[config.mk]
export PLATFORM = asap7
export DESIGN_NAME = ctrl_fsm_param
export DESIGN_NICKNAME = d
export VERILOG_FILES = /design/src/rtl/ctrl_fsm_param.sv
export SDC_FILE = /design/constraint.sdc
export NUM_CORES = 1
export LEC_CHECK = 0
export BUFFER_PORTS_ARGS = -buffer_cell BUFx2_ASAP7_75t_R
export CELL_PAD_IN_SITES_DETAIL_PLACEMENT = 0
export CELL_PAD_IN_SITES_GLOBAL_PLACEMENT = 1
export CORE_ASPECT_RATIO = 1.1
export CORE_UTILIZATION = 40
export CORNER = TC
export CTS_BUF_LIST = BUFx8_ASAP7_75t_R
export CTS_CLUSTER_DIAMETER = 8
export DETAILED_ROUTE_END_ITERATION = 10
export GPL_TIMING_DRIVEN = 0
export PLACE_DENSITY = 0.81
export SYNTH_ARGS = -nofsm -noshare
export SYNTH_HDL_FRONTEND = slang
export SYNTH_SLANG_ARGS = --single-unit
[constraint.sdc]
# times in ps, capacitances in fF
create_clock -name clk -period 500 [get_ports clk]
set_input_delay 50 -clock clk [delete_from_list [all_inputs] [get_ports clk]]
set_output_delay 50 -clock clk [all_outputs]
set_load 2 [all_outputs]
[src/rtl/ctrl_fsm_param.sv]
// ctrl_fsm_param: parametrised fetch/decode/execute control FSM with ready-handshaked memory.
// Define CTRL_ILLEGAL_TRAP_EN to halt with a sticky illegal flag on bad register indices.
module ctrl_fsm_param #(
    parameter int OPW    = 6,
    parameter int NREG   = 3,
    parameter int ASEL_W = 4
) (
    input  logic              clk,
    input  logic              rst_n,
    input  logic [OPW-1:0]    ir,
    input  logic              mem_ready,
    output logic [ASEL_W-1:0] a_sel,
    output logic [2:0]        alu_op,
    output logic [NREG+3:0]   c_en,
    output logic              ld_ir,
    output logic              pc_inc,
    output logic              ac_inc,
    output logic [NREG-1:0]   r_inc,
    output logic              mem_rd,
    output logic              mem_wr,
    output logic              halted,
    output logic              illegal
);
    localparam int IW = OPW - 3;
    localparam int CW = NREG + 4;
    localparam logic [IW-1:0] NR = IW'(NREG);
`ifdef CTRL_ILLEGAL_TRAP_EN
    localparam logic TRAP = 1'b1;
`else
    localparam logic TRAP = 1'b0;
`endif

    typedef enum logic [3:0] {
        S_RST, S_F1, S_F2, S_DEC, S_MR1, S_MR2, S_LD3, S_ST3,
        S_ST4, S_ST5, S_MOV, S_ALU, S_INC, S_HALT
    } state_t;

    state_t            state_q, state_d, exec_st;
    logic [2:0]        op_q, op_d, ir_op;
    logic [IW-1:0]     idx_q, idx_d, ir_idx;
    logic              illegal_q, illegal_d, bad, halt_enc;
    logic [ASEL_W-1:0] a_sel_q, a_sel_d, reg_sel;
    logic [2:0]        alu_op_q, alu_op_d;
    logic [CW-1:0]     c_en_q, c_en_d, reg_en;
    logic              ac_inc_q, ac_inc_d, mem_rd_q, mem_rd_d, mem_wr_q, mem_wr_d;
    logic              halted_q, halted_d, f2_q, f2_d, mr2_q, mr2_d;
    logic [NREG-1:0]   r_inc_q, r_inc_d;

    assign ir_op    = ir[OPW-1:OPW-3];
    assign ir_idx   = ir[IW-1:0];
    assign halt_enc = ir_op == 3'b111 && &ir_idx;
    assign bad      = (ir_op >= 3'b011 && ir_op <= 3'b110 && ir_idx >= NR) || (ir_op == 3'b111 && ir_idx > NR);
    assign exec_st  = ir_op == 3'b000 ? S_F1  :
                      ir_op <= 3'b010 ? S_MR1 :
                      ir_op <= 3'b100 ? S_MOV :
                      ir_op <= 3'b110 ? S_ALU : S_INC;
    assign reg_sel  = ASEL_W'(4) + ASEL_W'(idx_d);
    assign reg_en   = CW'(16) << idx_d;

    always_comb begin
        state_d   = state_q;
        op_d      = op_q;
        idx_d     = idx_q;
        illegal_d = illegal_q;
        case (state_q)
            S_RST:   state_d = S_F1;
            S_F1:    state_d = S_F2;
            S_F2:    state_d = mem_ready ? S_DEC : S_F2;
            S_DEC: begin
                op_d      = ir_op;
                idx_d     = ir_idx;
                state_d   = halt_enc ? S_HALT : bad ? (TRAP ? S_HALT : S_F1) : exec_st;
                illegal_d = illegal_q | (bad & ~halt_enc & TRAP);
            end
            S_MR1:   state_d = S_MR2;
            S_MR2:   state_d = !mem_ready ? S_MR2 : op_q == 3'b001 ? S_LD3 : S_ST3;
            S_ST3:   state_d = S_ST4;
            S_ST4:   state_d = S_ST5;
            S_ST5:   state_d = mem_ready ? S_F1 : S_ST5;
            S_LD3, S_MOV, S_ALU, S_INC: state_d = S_F1;
            default: state_d = state_q;
        endcase
    end

    // Moore outputs are decoded from the next state so the registered copy lines up with the state.
    always_comb begin
        a_sel_d  = '0;
        alu_op_d = '0;
        c_en_d   = '0;
        ac_inc_d = 1'b0;
        r_inc_d  = '0;
        mem_rd_d = 1'b0;
        mem_wr_d = 1'b0;
        halted_d = 1'b0;
        f2_d     = 1'b0;
        mr2_d    = 1'b0;
        case (state_d)
            S_F1, S_MR1: begin
                a_sel_d = ASEL_W'(1);
                c_en_d  = CW'(2);
            end
            S_F2: begin
                mem_rd_d = 1'b1;
                f2_d     = 1'b1;
            end
            S_MR2: begin
                mem_rd_d = 1'b1;
                mr2_d    = 1'b1;
            end
            S_LD3: begin
                a_sel_d = ASEL_W'(3);
                c_en_d  = CW'(8);
            end
            S_ST3: begin
                a_sel_d = ASEL_W'(3);
                c_en_d  = CW'(2);
            end
            S_ST4: begin
                a_sel_d = ASEL_W'(2);
                c_en_d  = CW'(4);
            end
            S_ST5:   mem_wr_d = 1'b1;
            S_MOV: begin
                a_sel_d = op_d == 3'b011 ? ASEL_W'(2) : reg_sel;
                c_en_d  = op_d == 3'b011 ? reg_en : CW'(8);
            end
            S_ALU: begin
                a_sel_d  = reg_sel;
                alu_op_d = op_d == 3'b101 ? 3'd1 : 3'd2;
                c_en_d   = CW'(8);
            end
            S_INC: begin
                ac_inc_d = idx_d == NR;
                r_inc_d  = idx_d == NR ? '0 : NREG'(1) << idx_d;
            end
            S_HALT:  halted_d = 1'b1;
            default: ;
        endcase
    end

    always_ff @(posedge clk) begin
        if (!rst_n) begin
            state_q   <= S_RST;
            op_q      <= '0;
            idx_q     <= '0;
            illegal_q <= 1'b0;
            a_sel_q   <= '0;
            alu_op_q  <= '0;
            c_en_q    <= '0;
            ac_inc_q  <= 1'b0;
            r_inc_q   <= '0;
            mem_rd_q  <= 1'b0;
            mem_wr_q  <= 1'b0;
            halted_q  <= 1'b0;
            f2_q      <= 1'b0;
            mr2_q     <= 1'b0;
        end else begin
            state_q   <= state_d;
            op_q      <= op_d;
            idx_q     <= idx_d;
            illegal_q <= illegal_d;
            a_sel_q   <= a_sel_d;
            alu_op_q  <= alu_op_d;
            c_en_q    <= c_en_d;
            ac_inc_q  <= ac_inc_d;
            r_inc_q   <= r_inc_d;
            mem_rd_q  <= mem_rd_d;
            mem_wr_q  <= mem_wr_d;
            halted_q  <= halted_d;
            f2_q      <= f2_d;
            mr2_q     <= mr2_d;
        end
    end

    // Ready-qualified strobes cannot be registered: they follow mem_ready in the same cycle.
    assign ld_ir   = f2_q & mem_ready;
    assign pc_inc  = (f2_q | mr2_q) & mem_ready;
    assign c_en    = c_en_q | (mr2_q && mem_ready ? CW'(4) : '0);
    assign a_sel   = a_sel_q;
    assign alu_op  = alu_op_q;
    assign ac_inc  = ac_inc_q;
    assign r_inc   = r_inc_q;
    assign mem_rd  = mem_rd_q;
    assign mem_wr  = mem_wr_q;
    assign halted  = halted_q;
    assign illegal = illegal_q;
endmodule
# Word level (Yosys, flattened, before mapping)

Index checks and enable logic that the tools add are counted.

Bits in registers: 33
Output and inout bits: 24

Mux-type cells: 24
Add/sub/neg operators: 1
Bitwise operators: 6
Reductions and logical operators: 18
Shift-type cells: 2
$lt $le $gt $ge: 6
Equality and inequality tests: 29

Operator list:

| kind                | number |
|---|---|
| $eq 4x4->1 const B  | 11 |
| $pmux 4 s9          | 1 |
| $eq 4x3->1 const B  | 8 |
| $pmux 7 s4          | 1 |
| $mux 4              | 6 |
| $pmux 4 s5          | 1 |
| $mux 3              | 5 |
| $eq 4x2->1 const B  | 3 |
| $eq 4x1->1 const B  | 2 |
| $reduce_or 2->1     | 4 |
| $mux 1              | 7 |
| $mux 7              | 1 |
| $or 7x3->7          | 1 |
| $shl 5x3->7 const A | 1 |
| $eq 3x2->1 const B  | 2 |
| $eq 3x3->1 const B  | 2 |
| $ge 3x2->1 const B  | 2 |
| $le 3x3->1 const B  | 2 |
| $reduce_or 3->1     | 2 |
| $logic_and 1x1->1   | 5 |
| $reduce_or 5->1     | 1 |
| $add 3x3->4 const A | 1 |
| $logic_not 4->1     | 1 |
| $mux 2              | 2 |
| other kinds (11)    | 14 |

# Longest topological paths before layout

Gate-level depths: netlist of run 1.

Depth after elaboration: 11
Gate-level depth with buffers: 9
Gate-level depth less buffers: 7

# Worst setup path before layout of run 1

Ideal clock, no wire load.

Path type: flip-flop to flip-flop
Start point: register state_q[2]
End point: register a_sel_q[0] (netlist: a_sel[0])
Stages on the path, launching flop included: 9
Arrival time: 284.9 ps
Data required time: 480.1 ps
Setup time: 19.9 ps
Slack: 195.2 ps
Buffers on the path: 1
Cells stage by stage: DFFHQNx1 > INVx3 > AND4x1 > AO221x1 > AOI21x1 > OA21x2 > BUFx6f > NOR3x1 > OA31x2

Longest elaborated chain between the ends: 6

RTL lines:

| what                                            | line | RTL |
|---|---|---|
| start, declared                                 | 38   | `state_t state_q, state_d, exec_st;` |
| start signal, assigned                          | 158  | `state_q <= state_d;` |
| $eq 4x3->1, or another cell as far along        | 65   | `case (state_q)` |
| $reduce_or 5->1 (no line)                       | n/a  |  |
| $pmux 4 s9                                      | 65   |  |
| $eq 4x1->1 / $eq 4x3->1 (equally long branches) | 97   | `case (state_d)` |
| $reduce_or 2->1 (on tied branches)              | n/a  |  |
| $pmux 4 s5 *                                    | 97   |  |
| end signal, assigned                            | 162  | `a_sel_q <= a_sel_d;` |
| end, declared                                   | 42   | `logic [ASEL_W-1:0] a_sel_q, a_sel_d, reg_sel;` |

Every way passes the cells marked *; elsewhere a longest branch is shown, timed or not.
A chain may end at the register's enable or synchronous reset.

# Worst setup path after layout of run 1

Start point: register state_q[2]
End point: register ac_inc_q (netlist: ac_inc)

Longest elaborated chain between the ends: 5

RTL lines:

| what                                     | line | RTL |
|---|---|---|
| $eq 4x3->1, or another cell as far along | 65   |  |
| $reduce_or 5->1 (no line)                | n/a  |  |
| $pmux 4 s9                               | 65   |  |
| $eq 4x4->1                               | 97   |  |
| $reduce_and 2->1 (no line)               | n/a  |  |
| end signal, assigned                     | 165  | `ac_inc_q <= ac_inc_d;` |
| end, declared                            | 45   | `logic ac_inc_q, ac_inc_d, mem_rd_q, mem_rd_d, mem_wr_q, mem_wr_d;` |

Parallel ways exist; a longest one is shown, timed or not.

==> results_dict.tcl, run 1 <==
set metrics [dict create \
    gp_congestion 0.486 \
    seq_power_share 0.433 \
    yosysWarningCount 1 \
    maxSlewViolCount 0 \
    num_rows 29 \
    core_um2 57.5 \
    clockBufferDepth 2 \
    postSynthAreaPerCell_um2 0.124 \
    wl_um 399 \
    path_class "reg -> reg" \
    synth_ff_type "DFFHQNx1" \
    cts_tree "done" \
    overflow 0 \
    post_synth_fa_ha_maj_area_fraction 0 \
    holdCritPathClass "in -> reg" \
    synth.most_common_cell "DFFHQNx1" \
    cp-end-kind "flop" \
    grt_first_pass_wirelength_um 656 \
    cp_max_fo 9 \
    synth_area_leaders "DFFHQNx1, INVx1, AND2x2, AND3x1, AO21x1" \
    grtUsageTotal 0.0548 \
    first_iter_violations 14 \
    fin_crit_ps 322 \
    cts-hold-fix-buffers 0 \
    wire_per_inst_um 1.39 \
    clk-insertion-delay-late_ps 46 \
    clkTransAtPathRegs_ps 14 \
    vias 1620 \
    synthTopCellsByCount "DFFHQNx1, INVx1, AND2x2, AND3x1, BUFx2" \
    clkPwrFrac 0.329 \
    worst_pin_slew_ps 81.4 \
    period_share 0.644 \
    htree_num_levels 2 \
    ys_types 37 \
    cts_root_buf "BUFx8" \
    die_w_um 9.39 \
    initial_utilization 0.418 \
    synth-simple-area-share 0.285 \
    cts_resized 0 \
    synth_compound_area_frac 0.180 \
    cts_buffers 5 \
    pwr-share-comb 0.239 \
    startpoint_type "flop" \
    layout.nets 237 \
    dieArea_um2 95.1 \
    power_uw 187 \
    drc 0 \
    final.setup.tns_ps 0 \
    viasPerCell 5.64 \
    finalSetupViolCount 0 \
    ant_nets 0 \
    drt_pass1_iterations 2 \
    grt_pass1_vias 1481 \
    syn_area_um2 24.0 \
    required_ps 535 \
    ys_seq_area_frac 0.364 \
    switching_power_uw 52.5 \
    synth_comb_area_leader "simple AND/OR/NAND/NOR gates" \
    synthToLayoutAreaGrowth_pct 19.3 \
    p_int_uw 135 \
    yosys.area.top_type "DFFHQNx1" \
    peakVddDrop_mv 1.27 \
    status "finished, final reports clean" \
    rsz0062_at_grt "false" \
    fp.dieH_um 10.1 \
    arrival_ps 357 \
    finalNonFillerCells 287 \
    final_hold_viol_count 0 \
    cap_violations 0 \
    max_freq_mhz 3100 \
    swShare 0.280 \
    p_per_area_mw_per_mm2 6540 \
    netlist_instances 194 \
    hpwl_um 314 \
    dp_cells 279 \
    async_flop_share 0 \
    finalClockSkew_ps 1.82 \
    layout-drive-gt1-share 0.432 \
    synth_top_cell_area_share 0.364 \
    grt_max_degree 11 \
    synth_seq_cells 30 \
    power_leakage_uw 0.0273 \
    io_pins 33 \
    n_antenna_cell 0 \
    synth_xor_area_frac 0.0200 \
    postCtsSetupBuffers 0 \
    place.port_buffers 24 \
    relSlewSlack 0.746 \
    cts_sinks 30 \
]
[cell type report]
cell class | instances | area, um^2
Tap cell | 58 | 1.69
Fill cell | 332 | 28.9
Multi-Input combinational cell | 109 | 11.7
Timing Repair Buffer | 24 | 1.75
Clock buffer | 5 | 0.875
Inverter | 34 | 1.57
Sequential cell | 30 | 8.75
Tie cell | 4 | 0.175
Clock inverter | 3 | 0.190
Buffer | 20 | 1.98
[sequential cells by signal (all words and copies together), names as in the netlist, 2 cells and up]
register  count
c_en_q        6
state_q       4
a_sel         3
idx_q         3
op_q          3
r_inc         3
alu_op        2
[worst paths after layout]
kind | from | to | slack, ps | cells after the start
hold / removal | rst_n | c_en_q[5]$_SDFF_PN0_ | 42 | 2
hold reg to reg | idx_q[0]$_SDFF_PN0_ | r_inc[1]$_SDFF_PP0_ | 75 | 2
setup / recovery | state_q[2]$_SDFF_PN0_ | ac_inc$_SDFF_PN0_ | 178 | 7
setup reg to reg | state_q[2]$_SDFF_PN0_ | ac_inc$_SDFF_PN0_ | 178 | 7
[cell usage in the layout (no fill, tap or decap), types with 5 or more instances in the layout]
cell,count
BUFx2,36
DFFHQNx1,30
NAND2x1,6
NOR2x1,10
AO21x1,10
AND2x2,13
OA21x2,7
INVx1,29
INVx2,6
BUFx8,5
AND3x1,13
OA211x2,5
[critical path, stage by stage, from the launching register on]
cell,delay (ps)
DFFHQNx1,84
INVx3,27
AND4x1,31
AO221x1,31
OA211x2,45
INVx2,12
AND4x2,41
AND4x2,36
[per-layer routing]
| metal | vias up | routed length [um] | global-route usage |
|---|---|---|---|
| M5 | 0 | 16 | 0.0242 |
| M4 | 19 | 35 | 0.0234 |
| M3 | 69 | 188 | 0.109 |
| M1 | 699 | - | - |
| M2 | 833 | 159 | 0.111 |
| M6 | 0 | 0 | 0 |
| M7 | - | 0 | 0 |
[cell families after synthesis]
kind of cell,count (synthesis)
compound gates,37
xor+xnor,3
buf+inv,54
flops,30
other cells,1
simple gates,69
[power by group through the flow]
stage                     combinational [uW]  sequential, uW  clock, uW
after detailed placement                44.7            83.2          0
after floorplan                         38.3            82.9          0
after global routing                    47.1            81.2       64.8
after CTS                               44.9            81.1       62.0
after global placement                  44.5            83.2          0
final                                   44.7            81.1       61.6
[through the flow]
stage	setup slack [ps]	hold WS (ps)	utilization	area, um^2
2_1_floorplan	195	69.6	-	24.1
3_3_place_gp	176	74.2	0.480	27.6
3_5_place_dp	177	74.3	0.480	27.6
4_1_cts	180	41.5	0.498	28.6
5_1_grt	169	42.1	0.498	28.6
6_report	178	41.6	0.498	28.6
No activity file was read; power rests on OpenSTA's default activity.
==> run 2, diff against run 1 <==
--- a/config.mk
+++ b/config.mk
@@ -15,7 +15,7 @@
 export CTS_CLUSTER_DIAMETER = 8
 export DETAILED_ROUTE_END_ITERATION = 10
 export GPL_TIMING_DRIVEN = 0
-export PLACE_DENSITY = 0.81
+export PLACE_DENSITY = 0.84
 export SYNTH_ARGS = -nofsm -noshare
 export SYNTH_HDL_FRONTEND = slang
 export SYNTH_SLANG_ARGS = --single-unit
==> constraint.sdc (replaced) <==
# times in ps, capacitances in fF
create_clock -name clk -period 295 [get_ports clk]
set_input_delay 29.5 -clock clk [delete_from_list [all_inputs] [get_ports clk]]
set_output_delay 29.5 -clock clk [all_outputs]
set_load 2 [all_outputs]
==> results_dict.tcl, run 2 (synthesis gave the netlist of run 1 again) <==
set metrics [dict create \
    place.port_buffers 24 \
    setup_ws_ps -2.62 \
    grt_max_degree 11 \
    cp_max_fo 5 \
    p_per_area_mw_per_mm2 11200 \
    wl_m2_um 158 \
    final_cell_mix "BUFx2, INVx1, DFFHQNx1, BUFx3" \
    die_w_um 9.39 \
    fin_crit_ps 298 \
    hold_slack_ps 21.7 \
    initial_utilization 0.418 \
    failed_checks "negative setup slack" \
    cts_tree "done" \
    grtUsageTotal 0.0555 \
    fillers 332 \
    gp_congestion 0.480 \
    vias 1674 \
    viasPerCell 5.56 \
    max_freq_mhz 3360 \
    arrival_ps 332 \
    worst_pin_slew_ps 50.5 \
    cts_sinks 30 \
    cpMaxStageDelayCell "DFFHQNx1" \
    cap_violations 0 \
    largest_reg_flops 6 \
    worstRegToRegCells 8 \
    regMostFlops "c_en_q" \
    wl_um 401 \
    m3_length_um 188 \
    final_hold_viol_count 0 \
    crit_chain "BUFx12 > NOR3x2 > OR3x1 > AO21x1 > OA211x2 > INVx2 > AND4x2 > AND4x2" \
    finalSetupViolCount 2 \
    num_rows 29 \
    layout_commonest_cell "BUFx2" \
    layout-drive-gt1-share 0.477 \
    hpwl_um 306 \
    clockBufferDepth 2 \
    htree_num_levels 2 \
    status "finished, violations left" \
    n_antenna_cell 0 \
    path_class "reg -> reg" \
    dieArea_um2 95.1 \
    cp_common_cell "AND4x2" \
    placed_cell_area_um2 27.6 \
    startpoint_type "flop" \
    wl_m4_um 35 \
    grt_pass1_vias 1563 \
    drc 0 \
    clkTransAtPathRegs_ps 14 \
    r2r_start "state_q[1]$_SDFF_PN0_" \
    final.setup.tns_ps -4.96 \
    holdCritPathClass "in -> reg" \
    required_ps 330 \
    rsz0062_at_grt "true" \
    relSlewSlack 0.842 \
    top_regs "c_en_q: 6 flops, state_q: 4 flops" \
    power_leakage_uw 0.0302 \
    synthToLayoutAreaGrowth_pct 26.1 \
    layout.nets 251 \
    reg2reg_slack_ps -3 \
    drt_pass1_iterations 4 \
    overflow 0 \
    io_pins 33 \
    grt_first_pass_wirelength_um 668 \
    wire_per_inst_um 1.33 \
    maxSlewViolCount 0 \
    core_um2 57.5 \
    worstSetupEndpoint "r_inc[2]$_SDFF_PP0_" \
    max_stage_delay_ps 61 \
    r2r-end "r_inc[2]$_SDFF_PP0_" \
    fp.dieH_um 10.1 \
    peakVddDrop_mv 2.27 \
    design_area_um2 30.3 \
    cp-end-kind "flop" \
    cts_buffers 5 \
    clk-insertion-delay-late_ps 46 \
    cts_root_buf "BUFx8" \
    first_iter_violations 8 \
    period_share 1.01 \
    finalClockSkew_ps 1.77 \
    ant_nets 0 \
    startpoint "state_q[1]$_SDFF_PN0_" \
]
==> run 2: report_power, final <==
| group | switching (uW) | internal, uW |
|---|---|---|
| Clock | 42.2 | 70.2 |
| Combinational | 43.5 | 46.1 |
| Sequential | 4.22 | 133 |
| Total | 89.9 | 249 |
==> run 2: worst max-delay path, delay by kind of cell, from the launching register on <==
family,cells,cell delay [ps]
simple gates,4,119
compound gates,2,62
flops,1,61
buf+inv,2,42
==> run 2: layout make-up <==
class                           instances  area (um^2)  area share
Buffer                                 19         1.81      0.0597
Clock inverter                          2        0.102     0.00337
Tie cell                                4        0.175     0.00578
Multi-Input combinational cell        109         11.8       0.390
Clock buffer                            6         1.05      0.0347
Sequential cell                        30         8.76       0.289
Tap cell                               58         1.69      0.0558
Inverter                               34         1.59      0.0525
Timing Repair Buffer                   39         3.30       0.109
==> run 2: worst min path at each step <==
| stage | depth (start not counted) | to | slack, ps | start |
|---|---|---|---|---|
| 2_1_floorplan | 2 | mem_wr$_SDFF_PN0_ | 49 | mem_ready |
| 3_3_place_gp | 2 | state_q[2]$_SDFF_PN0_ | 68 | rst_n |
| 3_5_place_dp | 2 | state_q[2]$_SDFF_PN0_ | 67 | rst_n |
| 4_1_cts | 2 | c_en_q[5]$_SDFF_PN0_ | 21 | rst_n |
| 5_1_grt | 2 | op_q[1]$_SDFF_PN0_ | 21 | ir[4] |
| 6_report | 2 | op_q[1]$_SDFF_PN0_ | 22 | ir[4] |
==> run 2: metrics by stage <==
stage          utilization  std cells  setup WS (ps)  power (uW)
6_report             0.527        301          -2.62         339
5_1_grt              0.527        301          -9.23         348
4_1_cts              0.524        299          -1.90         338
3_5_place_dp         0.480        279          -24.5         217
3_3_place_gp         0.480        279          -22.9         216
2_1_floorplan            -        197          -8.78         206
==> run 2: per-layer routing <==
layer	track usage	up-vias	share of wire
M2	0.117	855	0.39
M3	0.105	76	0.47
M5	0.0279	0	0.047
M1	-	726	-
M4	0.0225	17	0.087
M7	0	-	0
M6	0	0	0
==> run 2: what timing repair did <==
item                       4_1_cts  5_1_grt
setup endpoints to repair       10       14
gates resized for setup          4        2
pin swaps                        7        6
hold buffers                     0        0
setup buffers                   12        3
gates cloned                     0        0
